--- src/rtl/seq_alu.sv ---
// seq_alu: sequential ALU with one-cycle ops and a shift-add multiplier.
// Results and flags are registered; done pulses for one cycle on each update.
module seq_alu #(
  parameter int WIDTH = 8
) (
  input  logic             clk,
  input  logic             rst_n,
  input  logic             start,
  input  logic [4:0]       op,
  input  logic [WIDTH-1:0] a,
  input  logic [WIDTH-1:0] b,
  output logic [WIDTH-1:0] result,
  output logic [WIDTH-1:0] result_hi,
  output logic             cout,
  output logic             zout,
  output logic             nout,
  output logic             vout,
  output logic             busy,
  output logic             done,
  output logic             illegal
);

  typedef enum logic {IDLE, MUL_RUN} state_t;

  state_t state_q, state_d;

  logic               accept;
  logic               mul_last;
  logic               is_mul;
  logic               is_ill;
  logic [WIDTH-1:0]   cnt_q;
  logic [WIDTH-1:0]   mcand_q;
  logic [2*WIDTH-1:0] prod_q;
  logic [2*WIDTH-1:0] prod_nx;
  logic [WIDTH:0]     step_sum;
  logic [WIDTH:0]     ea;
  logic [WIDTH:0]     eb;
  logic [WIDTH:0]     ci;
  logic [WIDTH:0]     arith;
  logic [WIDTH-1:0]   alu_r;
  logic               alu_c;
  logic               alu_v;

  assign busy   = (state_q == MUL_RUN);
  assign is_mul = (op == 5'b10010);
  assign is_ill = op[4] & (op[3:0] > 4'd5);
  assign ea     = {1'b0, a};
  assign eb     = {1'b0, b};
  assign ci     = {{WIDTH{1'b0}}, cout};

  // One shift-add step: add multiplicand into the high half, shift right.
  assign step_sum = {1'b0, prod_q[2*WIDTH-1:WIDTH]}
                  + (prod_q[0] ? {1'b0, mcand_q} : '0);
  assign prod_nx  = {step_sum, prod_q[WIDTH-1:1]};

  // FSM state register.
  always_ff @(posedge clk or negedge rst_n) begin
    if (!rst_n) state_q <= IDLE;
    else        state_q <= state_d;
  end

  // Next-state: accept requests in IDLE, finish multiply after WIDTH steps.
  always_comb begin
    state_d  = state_q;
    accept   = 1'b0;
    mul_last = 1'b0;
    unique case (state_q)
      IDLE: begin
        if (start) begin
          accept = 1'b1;
          if (is_mul) state_d = MUL_RUN;
        end
      end
      MUL_RUN: begin
        if (cnt_q == WIDTH'(WIDTH - 1)) begin
          mul_last = 1'b1;
          state_d  = IDLE;
        end
      end
      default: state_d = IDLE;
    endcase
  end

  // Single-cycle op result, carry and overflow.
  always_comb begin
    arith = '0;
    alu_r = '0;
    alu_c = 1'b0;
    alu_v = 1'b0;
    unique case (1'b1)
      (op == 5'b00000): alu_r = '0;
      (op == 5'b00001): begin
        alu_r = {a[WIDTH-2:0], 1'b0};
        alu_c = a[WIDTH-1];
      end
      (op == 5'b00010): alu_r = a;
      (op == 5'b00011): begin
        alu_r = {1'b0, a[WIDTH-1:1]};
        alu_c = a[0];
      end
      (op[4:2] == 3'b001): alu_r = ~(a | b);
      (op[4:2] == 3'b010),
      (op == 5'b10000): begin
        arith = ea + eb + (op[4] ? ci : '0);
        alu_r = arith[WIDTH-1:0];
        alu_c = arith[WIDTH];
        alu_v = (a[WIDTH-1] == b[WIDTH-1])
              & (alu_r[WIDTH-1] != a[WIDTH-1]);
      end
      (op[4:2] == 3'b011),
      (op == 5'b10001): begin
        arith = ea - eb - (op[4] ? ci : '0);
        alu_r = arith[WIDTH-1:0];
        alu_c = arith[WIDTH];
        alu_v = (a[WIDTH-1] != b[WIDTH-1])
              & (alu_r[WIDTH-1] != a[WIDTH-1]);
      end
      (op == 5'b10011): begin
        alu_r = {a[WIDTH-1], a[WIDTH-1:1]};
        alu_c = a[0];
      end
      (op == 5'b10100): begin
        alu_r = {a[WIDTH-2:0], a[WIDTH-1]};
        alu_c = a[WIDTH-1];
      end
      (op == 5'b10101): begin
        alu_r = {a[0], a[WIDTH-1:1]};
        alu_c = a[0];
      end
      default: ;
    endcase
  end

  // Result/flag registers and multiplier datapath.
  always_ff @(posedge clk or negedge rst_n) begin
    if (!rst_n) begin
      result    <= '0;
      result_hi <= '0;
      cout      <= 1'b0;
      zout      <= 1'b1;
      nout      <= 1'b0;
      vout      <= 1'b0;
      done      <= 1'b0;
      illegal   <= 1'b0;
      cnt_q     <= '0;
      mcand_q   <= '0;
      prod_q    <= '0;
    end else begin
      done    <= 1'b0;
      illegal <= 1'b0;
      if (accept && is_mul) begin
        mcand_q <= a;
        prod_q  <= {{WIDTH{1'b0}}, b};
        cnt_q   <= '0;
      end else if (accept) begin
        done <= 1'b1;
        if (is_ill) begin
          illegal <= 1'b1;
        end else begin
          result    <= alu_r;
          result_hi <= '0;
          cout      <= alu_c;
          zout      <= (alu_r == '0);
          nout      <= alu_r[WIDTH-1];
          vout      <= alu_v;
        end
      end
      if (busy) begin
        prod_q <= prod_nx;
        cnt_q  <= cnt_q + WIDTH'(1);
        if (mul_last) begin
          result    <= prod_nx[WIDTH-1:0];
          result_hi <= prod_nx[2*WIDTH-1:WIDTH];
          cout      <= |prod_nx[2*WIDTH-1:WIDTH];
          zout      <= (prod_nx == '0);
          nout      <= prod_nx[2*WIDTH-1];
          vout      <= 1'b0;
          done      <= 1'b1;
        end
      end
    end
  end

endmodule

--- config.mk ---
export PLATFORM = asap7
export DESIGN_NAME = seq_alu
export DESIGN_NICKNAME = d
export VERILOG_FILES = /design/src/rtl/seq_alu.sv
export SDC_FILE = /design/constraint.sdc
export NUM_CORES = 1
export LEC_CHECK = 0
export BUFFER_PORTS_ARGS = -buffer_cell BUFx4_ASAP7_75t_R
export CAP_MARGIN = 20
export CORE_ASPECT_RATIO = 0.5
export CORE_MARGIN = 1.5
export CORE_UTILIZATION = 62
export CORNER = BC
export CTS_BUF_LIST = BUFx8_ASAP7_75t_R
export CTS_CLUSTER_DIAMETER = 40
export DETAILED_ROUTE_END_ITERATION = 10
export GPL_TIMING_DRIVEN = 1
export PLACE_DENSITY_LB_ADDON = 0.15
export SLEW_MARGIN = 10
export SYNTH_ARGS = -nofsm -noshare
export SYNTH_HDL_FRONTEND = slang
export SYNTH_SLANG_ARGS = --single-unit
--- constraint.sdc ---
# times in ps, capacitances in fF
create_clock -name clk -period 580 [get_ports clk]
set_input_delay 116 -clock clk [delete_from_list [all_inputs] [get_ports clk]]
set_output_delay 116 -clock clk [all_outputs]
set_load 1 [all_outputs]
Word level (Yosys, flattened, before mapping):

Cells that the tools add are included.

* bits in registers: 55
* bits in latches: 0
* RAM bits: 0
* memory bits (read-only): 0
* input port bits: 24
* output and inout bits: 23
* word-level logic and storage cells: 105
* memories kept: 0

* add/subtract/negate cells: 6
* multiply operators: 0
* divide/modulo/power cells: 0
* magnitude comparators: 1
* equal/unequal tests: 17
* shift-type cells: 0
* mux-type cells: 54
* bitwise gates (word level): 6
* reduce and logical (&&, ||, !) cells: 9

Operators by type and width (number)
* 2-to-1 mux 8 bit: 13
* case mux 8 bit (9 select lines): 1
* 2-to-1 mux 1 bit: 35
* 2-to-1 mux 16 bit: 2
* equality test 5 bit (second input constant): 6
* adder 8 x 8 -> 9 bit: 2
* zero test 16 bit: 1
* equality test 5 x 2 -> 1 bit (second input constant): 2
* adder 9 bit: 1
* subtractor 8 x 8 -> 9 bit: 1
* subtractor 9 x 1 -> 9 bit: 1
* adder 8 x 1 -> 8 bit (second input constant): 1
* equality test 8 x 3 -> 1 bit (second input constant): 1
* zero test 8 bit: 1
* inverter 8 bit: 1
* OR 8 bit: 1
* OR reduction 8 bit: 1
* equality test 3 x 2 -> 1 bit (second input constant): 2
* OR reduction 2 bit: 3
* equality test 5 x 1 -> 1 bit (second input constant): 1
* > comparator 4 x 3 -> 1 bit (second input constant): 1
* case mux 1 bit (2 select lines): 2
* case mux 1 bit (4 select lines): 1
* bitwise AND 1 bit: 3
* other kinds (7): 9

Depth between registers and ports, before layout:

Gate-level depths: netlist (run 1).

* depth after elaboration: 10
* mapped depth: 17
* gate-level depth less buffers: 16

Worst setup path before layout (run 1):

No wires, ideal clock.

* path type: register to register
* start point: reg prod_q[0]
* end point: reg zout
* setup time: 14.8 ps
* arrival: 402.8 ps
* required time: 565.2 ps
* path slack: 162.3 ps
* cell stages (with the launch flop): 17
* buffers on the path: 1
* period minus slack after synthesis: 417.7 ps
* cell sequence: DFFASRHQNx1 > BUFx2 > NOR3x1 > FAx1 > INVx1 > NOR2x1 > OA21x2 > OA22x2 > FAx1 > INVx1 > FAx1 > FAx1 > AND4x1 > AND4x1 > AO21x1 > OA211x2 > AO32x2

* cells in the longest elaborated chain, start to end: 5

Ends and longest elaborated chain
* start: declaration: RTL line 33 `logic [2*WIDTH-1:0] prod_q;`
* start signal: assignment: RTL line 153 `prod_q <= {{WIDTH{1'b0}}, b};`
* start signal: assignment: RTL line 169 `prod_q <= prod_nx;`
* 2-to-1 mux 8 bit: RTL line 53 `+ (prod_q[0] ? {1'b0, mcand_q} : '0);`
* adder 8 x 8 -> 9 bit: RTL line 53
* zero test 16 bit: RTL line 175 `zout <= (prod_nx == '0);`
* 2-to-1 mux 1 bit: RTL line 171 `if (mul_last) begin`
* 2-to-1 mux 1 bit: RTL line 168 `if (busy) begin`
* end signal: assignment: RTL line 163 `zout <= (alu_r == '0);`
* end signal: assignment: RTL line 175
* end: declaration: RTL line 15 `output logic zout,`

Every way passes these cells.
A chain may end at the register's enable or synchronous reset.

Worst setup path in the final report (run 1):

Ends and elaborated chain as after synthesis.

==> results of run 1 <==
[metrics by stage]
step	hold slack, ps	instances	power (mW)
finish	43.2	602	0.802
floorplan	39.9	525	0.629
global placement	41.5	594	0.707
CTS	42.7	602	0.802
global route	43.4	602	0.830
detailed placement	42.4	594	0.711
[cell usage after synthesis (4+ instances only)]
cell type    count  area share (%)
OAI21x1         23             4.2
NAND2x1         19             2.6
MAJx2           11             2.3
FAx1            12             3.8
BUFx6f           5             1.1
AO22x1           4            0.82
AO21x1          30             4.1
AO222x2          6             1.6
AO32x1           7             1.3
XNOR2x2         17             4.3
AND2x2          16             2.2
OA21x2          14             2.2
AND4x1          11             1.8
OA211x2         10             1.8
OR3x1           26             3.6
AOI221x1         9             2.9
NOR2x1          32             4.4
AOI21x1         12             2.2
INVx1           59             4.0
BUFx2           20             2.3
DFFASRHQNx1     55              33
OR2x2           13             1.8
AND3x1          19             2.6
AO221x1          9             2.1
BUFx3            5            0.69
XOR2x2           5             1.3
[path summary, 6_finish.rpt]
kind                                     end  slack (ps)
worst max-delay path                    zout         131
worst max register to register          zout         131
max in group asynchronous               zout         434
worst min-delay path                cnt_q[2]          43
min in group asynchronous       result_hi[3]          93
worst min register to register      cnt_q[2]          43
[cell type report]
type / instances / area share [%]
multi-input combinational: 324 / 52.9
sequential: 55 / 29.4
timing repair buffer: 47 / 6.74
inverter: 61 / 3.80
tie: 55 / 3.39
tap: 52 / 2.14
clock buffer: 5 / 1.23
clock inverter: 3 / 0.370
[logic make-up after synthesis]
group	Yosys count	synth area share, %
other cells	1	0.0686
simple gates	140	20.0
flops	55	32.7
compound gates	138	27.0
buf+inv	91	8.35
fa+ha+maj	23	6.11
xor+xnor	23	5.81
[per-layer routing]
layer	up-vias	global-route usage [%]
M7	-	0
M6	0	0
M5	2	1.64
M4	41	1.63
M3	380	17.8
M2	2621	22.2
M1	1720	-
[flip-flops by register name, indices dropped and copies added, names as in the netlist]
| signal | cells |
|---|---|
| busy | 1 |
| cnt_q | 8 |
| cout | 1 |
| done | 1 |
| illegal | 1 |
| mcand_q | 8 |
| nout | 1 |
| prod_q | 16 |
| result | 8 |
| result_hi | 8 |
| vout | 1 |
| zout | 1 |
[report_power, final]
part / internal (mW) / switching, mW / leakage (nW)
logic: 0.220 / 0.217 / 31.0
clock network: 0.0427 / 0.0503 / 0.957
registers: 0.209 / 0.0640 / 6.23
[cell usage in the layout, fill, tap and decap left out, types with 13 or more instances in the layout]
cell,synthesis,routed
NOR2x1,32,32
OAI21x1,23,23
BUFx4,0,46
OA21x2,14,14
AND2x2,16,16
DFFASRHQNx1,55,55
AO21x1,30,30
OR2x2,13,13
INVx1,59,59
XNOR2x2,17,17
OR3x1,26,26
NAND2x1,19,19
TIEHIx1,1,55
AND3x1,19,19
==> flow_metrics.tcl, run 1 <==
set metrics [dict create \
    crit_chain "NOR2x1, FAx1, INVx1, NOR2x1, OA21x2, OA22x2, FAx1, INVx1, FAx1, FAx1, AND4x1, AND4x1, AO21x1, OA211x2, AO32x2" \
    cp_top_family "adder cells" \
    area_delta_synth_final_pct 11.3 \
    synth_cell_types 41 \
    grt_pass1_vias 4190 \
    power.density_nw_per_um2 11300 \
    status "finished clean" \
    gp_congestion 0.558 \
    crit_top_cell "FAx1" \
    fin_ws_ps 131 \
    fin_area_um2 70.9 \
    overflow 0 \
    hp-start "cnt_q[2]" \
    dieArea_um2 176 \
    grt_pass1_wl_mm 2.07 \
    dr_wl_m4_um 168 \
    r2r_start "prod_q[0]" \
    placed_area_um2 69.8 \
    finalCritPeriodShare_pct 77.4 \
    top_layer_used "M6" \
    drc 0 \
    cts_root_buf "BUFx8" \
    holdBufCountCts 0 \
    place_ws_ps 135 \
    syn_inst 471 \
    totalWireLength_mm 1.27 \
    drv_slew 0 \
    path_max_fanout 12 \
    synth_ff_type "DFFASRHQNx1" \
    finClkSkew_ps 2.44 \
    clk_pin_slew_worst_paths_ps 16 \
    slew_headroom_pct 45.6 \
    io_pins 47 \
    synth_area_um2 63.8 \
    worstSetupEndpointType "flip-flop" \
    row_count 26 \
    rsz0062_at_grt "false" \
    vias 4764 \
    drive_gt1_share_pct 29.1 \
    cpMaxStageDelayCell "DFFASRHQNx1" \
    period_needed_ps 449 \
    first_iter_violations 149 \
    h-tree-depth 2 \
    cp-startpoint "prod_q[0]" \
    multi_input_area_um2 37.5 \
    worstSetupStartpointType "flip-flop" \
    crit_required_ps 606 \
    core_area_um2 100 \
    die_w_um 17.3 \
    postSynthAreaPerCell_um2 0.135 \
    cts_buffer_depth 2 \
    grt_max_degree 56 \
    synth-async-reset-ratio_pct 100 \
    worst-path-stages 15 \
    fillCellCount 539 \
    via_per_inst 7.91 \
    hpwl_um 981 \
    worst_ep_arrival_time_ps 475 \
    setup_viol 0 \
    drv_cap 0 \
    n_antenna_cell 0 \
    worst_slew_pin_slew_ps 174 \
    start_util_pct 63.5 \
    vdd_drop_max_uv 3670 \
    clock_latency_ps 39 \
    die_y_um 10.2 \
    numCtsBuffers 5 \
    cts_tree "built" \
    cts_resized 0 \
    tns_ps 0 \
    criticalPathCategory "flip-flop to flip-flop" \
    seq_area_frac_synth_pct 32.7 \
    fmax_mhz 2230 \
    numPortBuffers 46 \
    nets 585 \
    hold_path_class "flip-flop to flip-flop" \
    wl_m3_um 622 \
    finish.utilization_pct 70.6 \
    routedWlPerCell_um 2.12 \
    postCtsSetupRepairBufs 0 \
    detail_route.first_pass.iterations 4 \
    track_usage_pct 8.93 \
    r2r_cells 15 \
    synth_seq_cells 55 \
    yosys_warnings 1 \
    m2Wirelength_um 455 \
    hold-path-cell-count 1 \
    hold_viol 0 \
    p_leak_nw 38.2 \
    seqCellArea_um2 20.8 \
    slowest_delay_ps 74 \
    cts.sinks 55 \
    critPathBufInv 2 \
    antenna_left 0 \
]
(Power assumes the default switching activity.)
==> inputs of run 2 (changes only) <==
- ABC_AREA: default -> 1
- clock period: 580 -> 420 ps (I/O delays scaled with it)
==> run 2 against run 1 <==
  * Final area rose by 4.5%
  * Count of clock-buffer cells in the layout did not move
  * Sequential share of layout area fell by 1.3 points
  * Clock power rose by 29%
  * Maximum frequency rose by 15%
  * Synthesized cell count rose by 9.8%
  * Critical endpoint unchanged
  * Highest routed layer is now M5
==> flow_metrics.tcl, run 2 <==
set metrics [dict create \
    rsz0062_at_grt "false" \
    antenna_left 0 \
    cp-startpoint "prod_q[0]" \
    grt_pass1_vias 4339 \
    seq_area_frac_synth_pct 31.4 \
    largest-register "prod_q" \
    status "finished clean" \
    cts_tree "built" \
    yosys_warnings 1 \
    io_pins 47 \
    worstSetupEndpointType "flip-flop" \
    layout_common_cells "95 x INVx1, 60 x NAND2x1, 55 x DFFASRHQNx1, 55 x TIEHIx1, 46 x BUFx4" \
    fin_ws_ps 28.3 \
    syn_inst 517 \
    postSynthAreaPerCell_um2 0.128 \
    synth_largest_area_cell "DFFASRHQNx1" \
    synth_area_leaders "DFFASRHQNx1 31%, NAND2x1 7.9%, INVx1 6.1%" \
    vdd_drop_max_uv 5000 \
    holdBufCountCts 0 \
    synth-async-reset-ratio_pct 100 \
    period_needed_ps 392 \
    worstSetupStartpointType "flip-flop" \
    slew_headroom_pct 65.0 \
    synthMostInstantiatedCell "INVx1" \
    overflow 0 \
    nets 640 \
    crit_required_ps 444 \
    synth_seq_cells 55 \
    setup_viol 0 \
    row_count 26 \
    layout_commonest_cell "INVx1" \
    holdWs_ps 41.5 \
    power.density_nw_per_um2 13500 \
    h-tree-depth 2 \
    vias 4819 \
    drive_gt1_share_pct 20.5 \
    hpwl_mm 1.06 \
    place_ws_ps 31.6 \
    n_antenna_cell 0 \
    routedWlPerCell_um 2.02 \
    hp-start "prod_q[5]" \
    synthTopCellsByCount "93 x INVx1, 60 x NAND2x1, 55 x DFFASRHQNx1" \
    r2r_start "prod_q[0]" \
    grt_pass1_wl_mm 2.14 \
    die_w_um 17.6 \
    largest_reg_flops 16 \
    dieArea_um2 182 \
    totalWireLength_mm 1.33 \
    drc 0 \
    synth_area_um2 66.4 \
    hold_viol 0 \
    via_per_inst 7.33 \
    core_area_um2 102 \
    gp_congestion 0.569 \
    finalCritPeriodShare_pct 93.3 \
    grt_max_degree 56 \
    clock_latency_ps 38 \
    start_util_pct 64.9 \
    cts_root_buf "BUFx8" \
    clk_pin_slew_worst_paths_ps 15 \
    criticalPathCategory "flip-flop to flip-flop" \
    track_usage_pct 8.93 \
    worst_slew_pin_slew_ps 112 \
    die_y_um 10.3 \
    cts_buffer_depth 2 \
    numCtsBuffers 5 \
    synth_cell_types 40 \
    cts.sinks 55 \
    postCtsSetupRepairBufs 0 \
    numPortBuffers 46 \
    p_leak_nw 39.6 \
    area_delta_synth_final_pct 11.7 \
    synth_ff_type "DFFASRHQNx1" \
    hold_path_class "flip-flop to flip-flop" \
    finClkSkew_ps 2.55 \
    fmax_mhz 2550 \
    first_iter_violations 88 \
    detail_route.first_pass.iterations 4 \
    yosysTopAreaCellShare_pct 31.4 \
    worst_ep_arrival_time_ps 416 \
    tns_ps 0 \
    drv_cap 0 \
    path_max_fanout 8 \
    cts_resized 0 \
    drv_slew 0 \
]
## run 2: cell count changes in the layout (fill, tap and decap cells not counted), moves of 9 or more
cell,previous run,this run
INVx1,59,95
OR2x2,13,3
AO32x1,7,17
AND4x1,11,1
NAND2x1,19,60
OR3x1,26,0
XNOR2x2,17,8
AO21x1,30,21
NAND3x1,0,13
NOR2x1,32,45
AOI21x1,12,32
## run 2: worst paths after layout
check / slack, ps / endpoint / cells after the start
worst max-delay path: 28 / zout / 16
worst min-delay path: 41 / prod_q[5] / 1
worst max register to register: 28 / zout / 16
worst min register to register: 41 / prod_q[5] / 1
max in group asynchronous: 316 / zout / 1
min in group asynchronous: 58 / illegal / 1
## run 2: worst max-delay path, cell delays in order, from the launching register on
cell,delay (ps)
DFFASRHQNx1,67
NOR2x1,16
AND2x2,20
FAx1,13
INVx1,17
MAJx2,20
AOI21x1,9
FAx1,16
INVx1,12
FAx1,28
FAx1,52
INVx1,13
OR5x1,31
OR4x1,29
NAND2x1,12
NAND2x1,10
AOI21x1,10
## run 2: area by class of cell
type	count	area, um^2
multi-input combinational	341	39.1
fill	591	28.2
sequential	55	20.8
timing repair buffer	48	4.87
inverter	98	4.42
tie	55	2.41
tap	52	1.52
clock buffer	5	0.875
clock inverter	3	0.146
## run 2: cells by family after synthesis
family / after synthesis / share of synthesized area [%]
AND/OR/NAND/NOR: 172 / 26.3
AO/OA/AOI/OAI: 134 / 23.4
buffers and inverters: 120 / 9.69
flip-flops: 55 / 31.4
XOR/XNOR: 20 / 4.85
adder cells (fa/ha/maj): 15 / 4.28
other: 1 / 0.0659
## run 2: where the power goes
group / switching [mW] / internal, mW / leakage, nW / total, mW
sequential: 0.0614 / 0.278 / 6.13 / 0.340
clock: 0.0637 / 0.0562 / 0.826 / 0.120
combinational: 0.300 / 0.245 / 32.7 / 0.545
total: 0.425 / 0.580 / 39.6 / 1.00
## run 2: per-stage QoR
step                utilization, %  instance area [um^2]  power, mW  cells
detailed placement            71.4                  73.1      0.887    649
floorplan                        -                  68.7      0.780    571
finish                        72.4                  74.1       1.00    657
CTS                           72.4                  74.1       1.00    657
global route                  72.4                  74.1       1.04    657
global placement              71.4                  73.1      0.879    649
## run 2: routing by layer
| layer | wire [um] | share of wire [%] | vias up | GRT usage (%) |
|---|---|---|---|---|
| M1 | - | - | 1772 | - |
| M2 | 472 | 35 | 2665 | 22.0 |
| M3 | 657 | 49 | 343 | 17.6 |
| M4 | 168 | 13 | 39 | 2.05 |
| M5 | 31 | 2.3 | 0 | 1.63 |
| M6 | 0 | 0 | 0 | 0 |
| M7 | 0 | 0 | - | 0 |
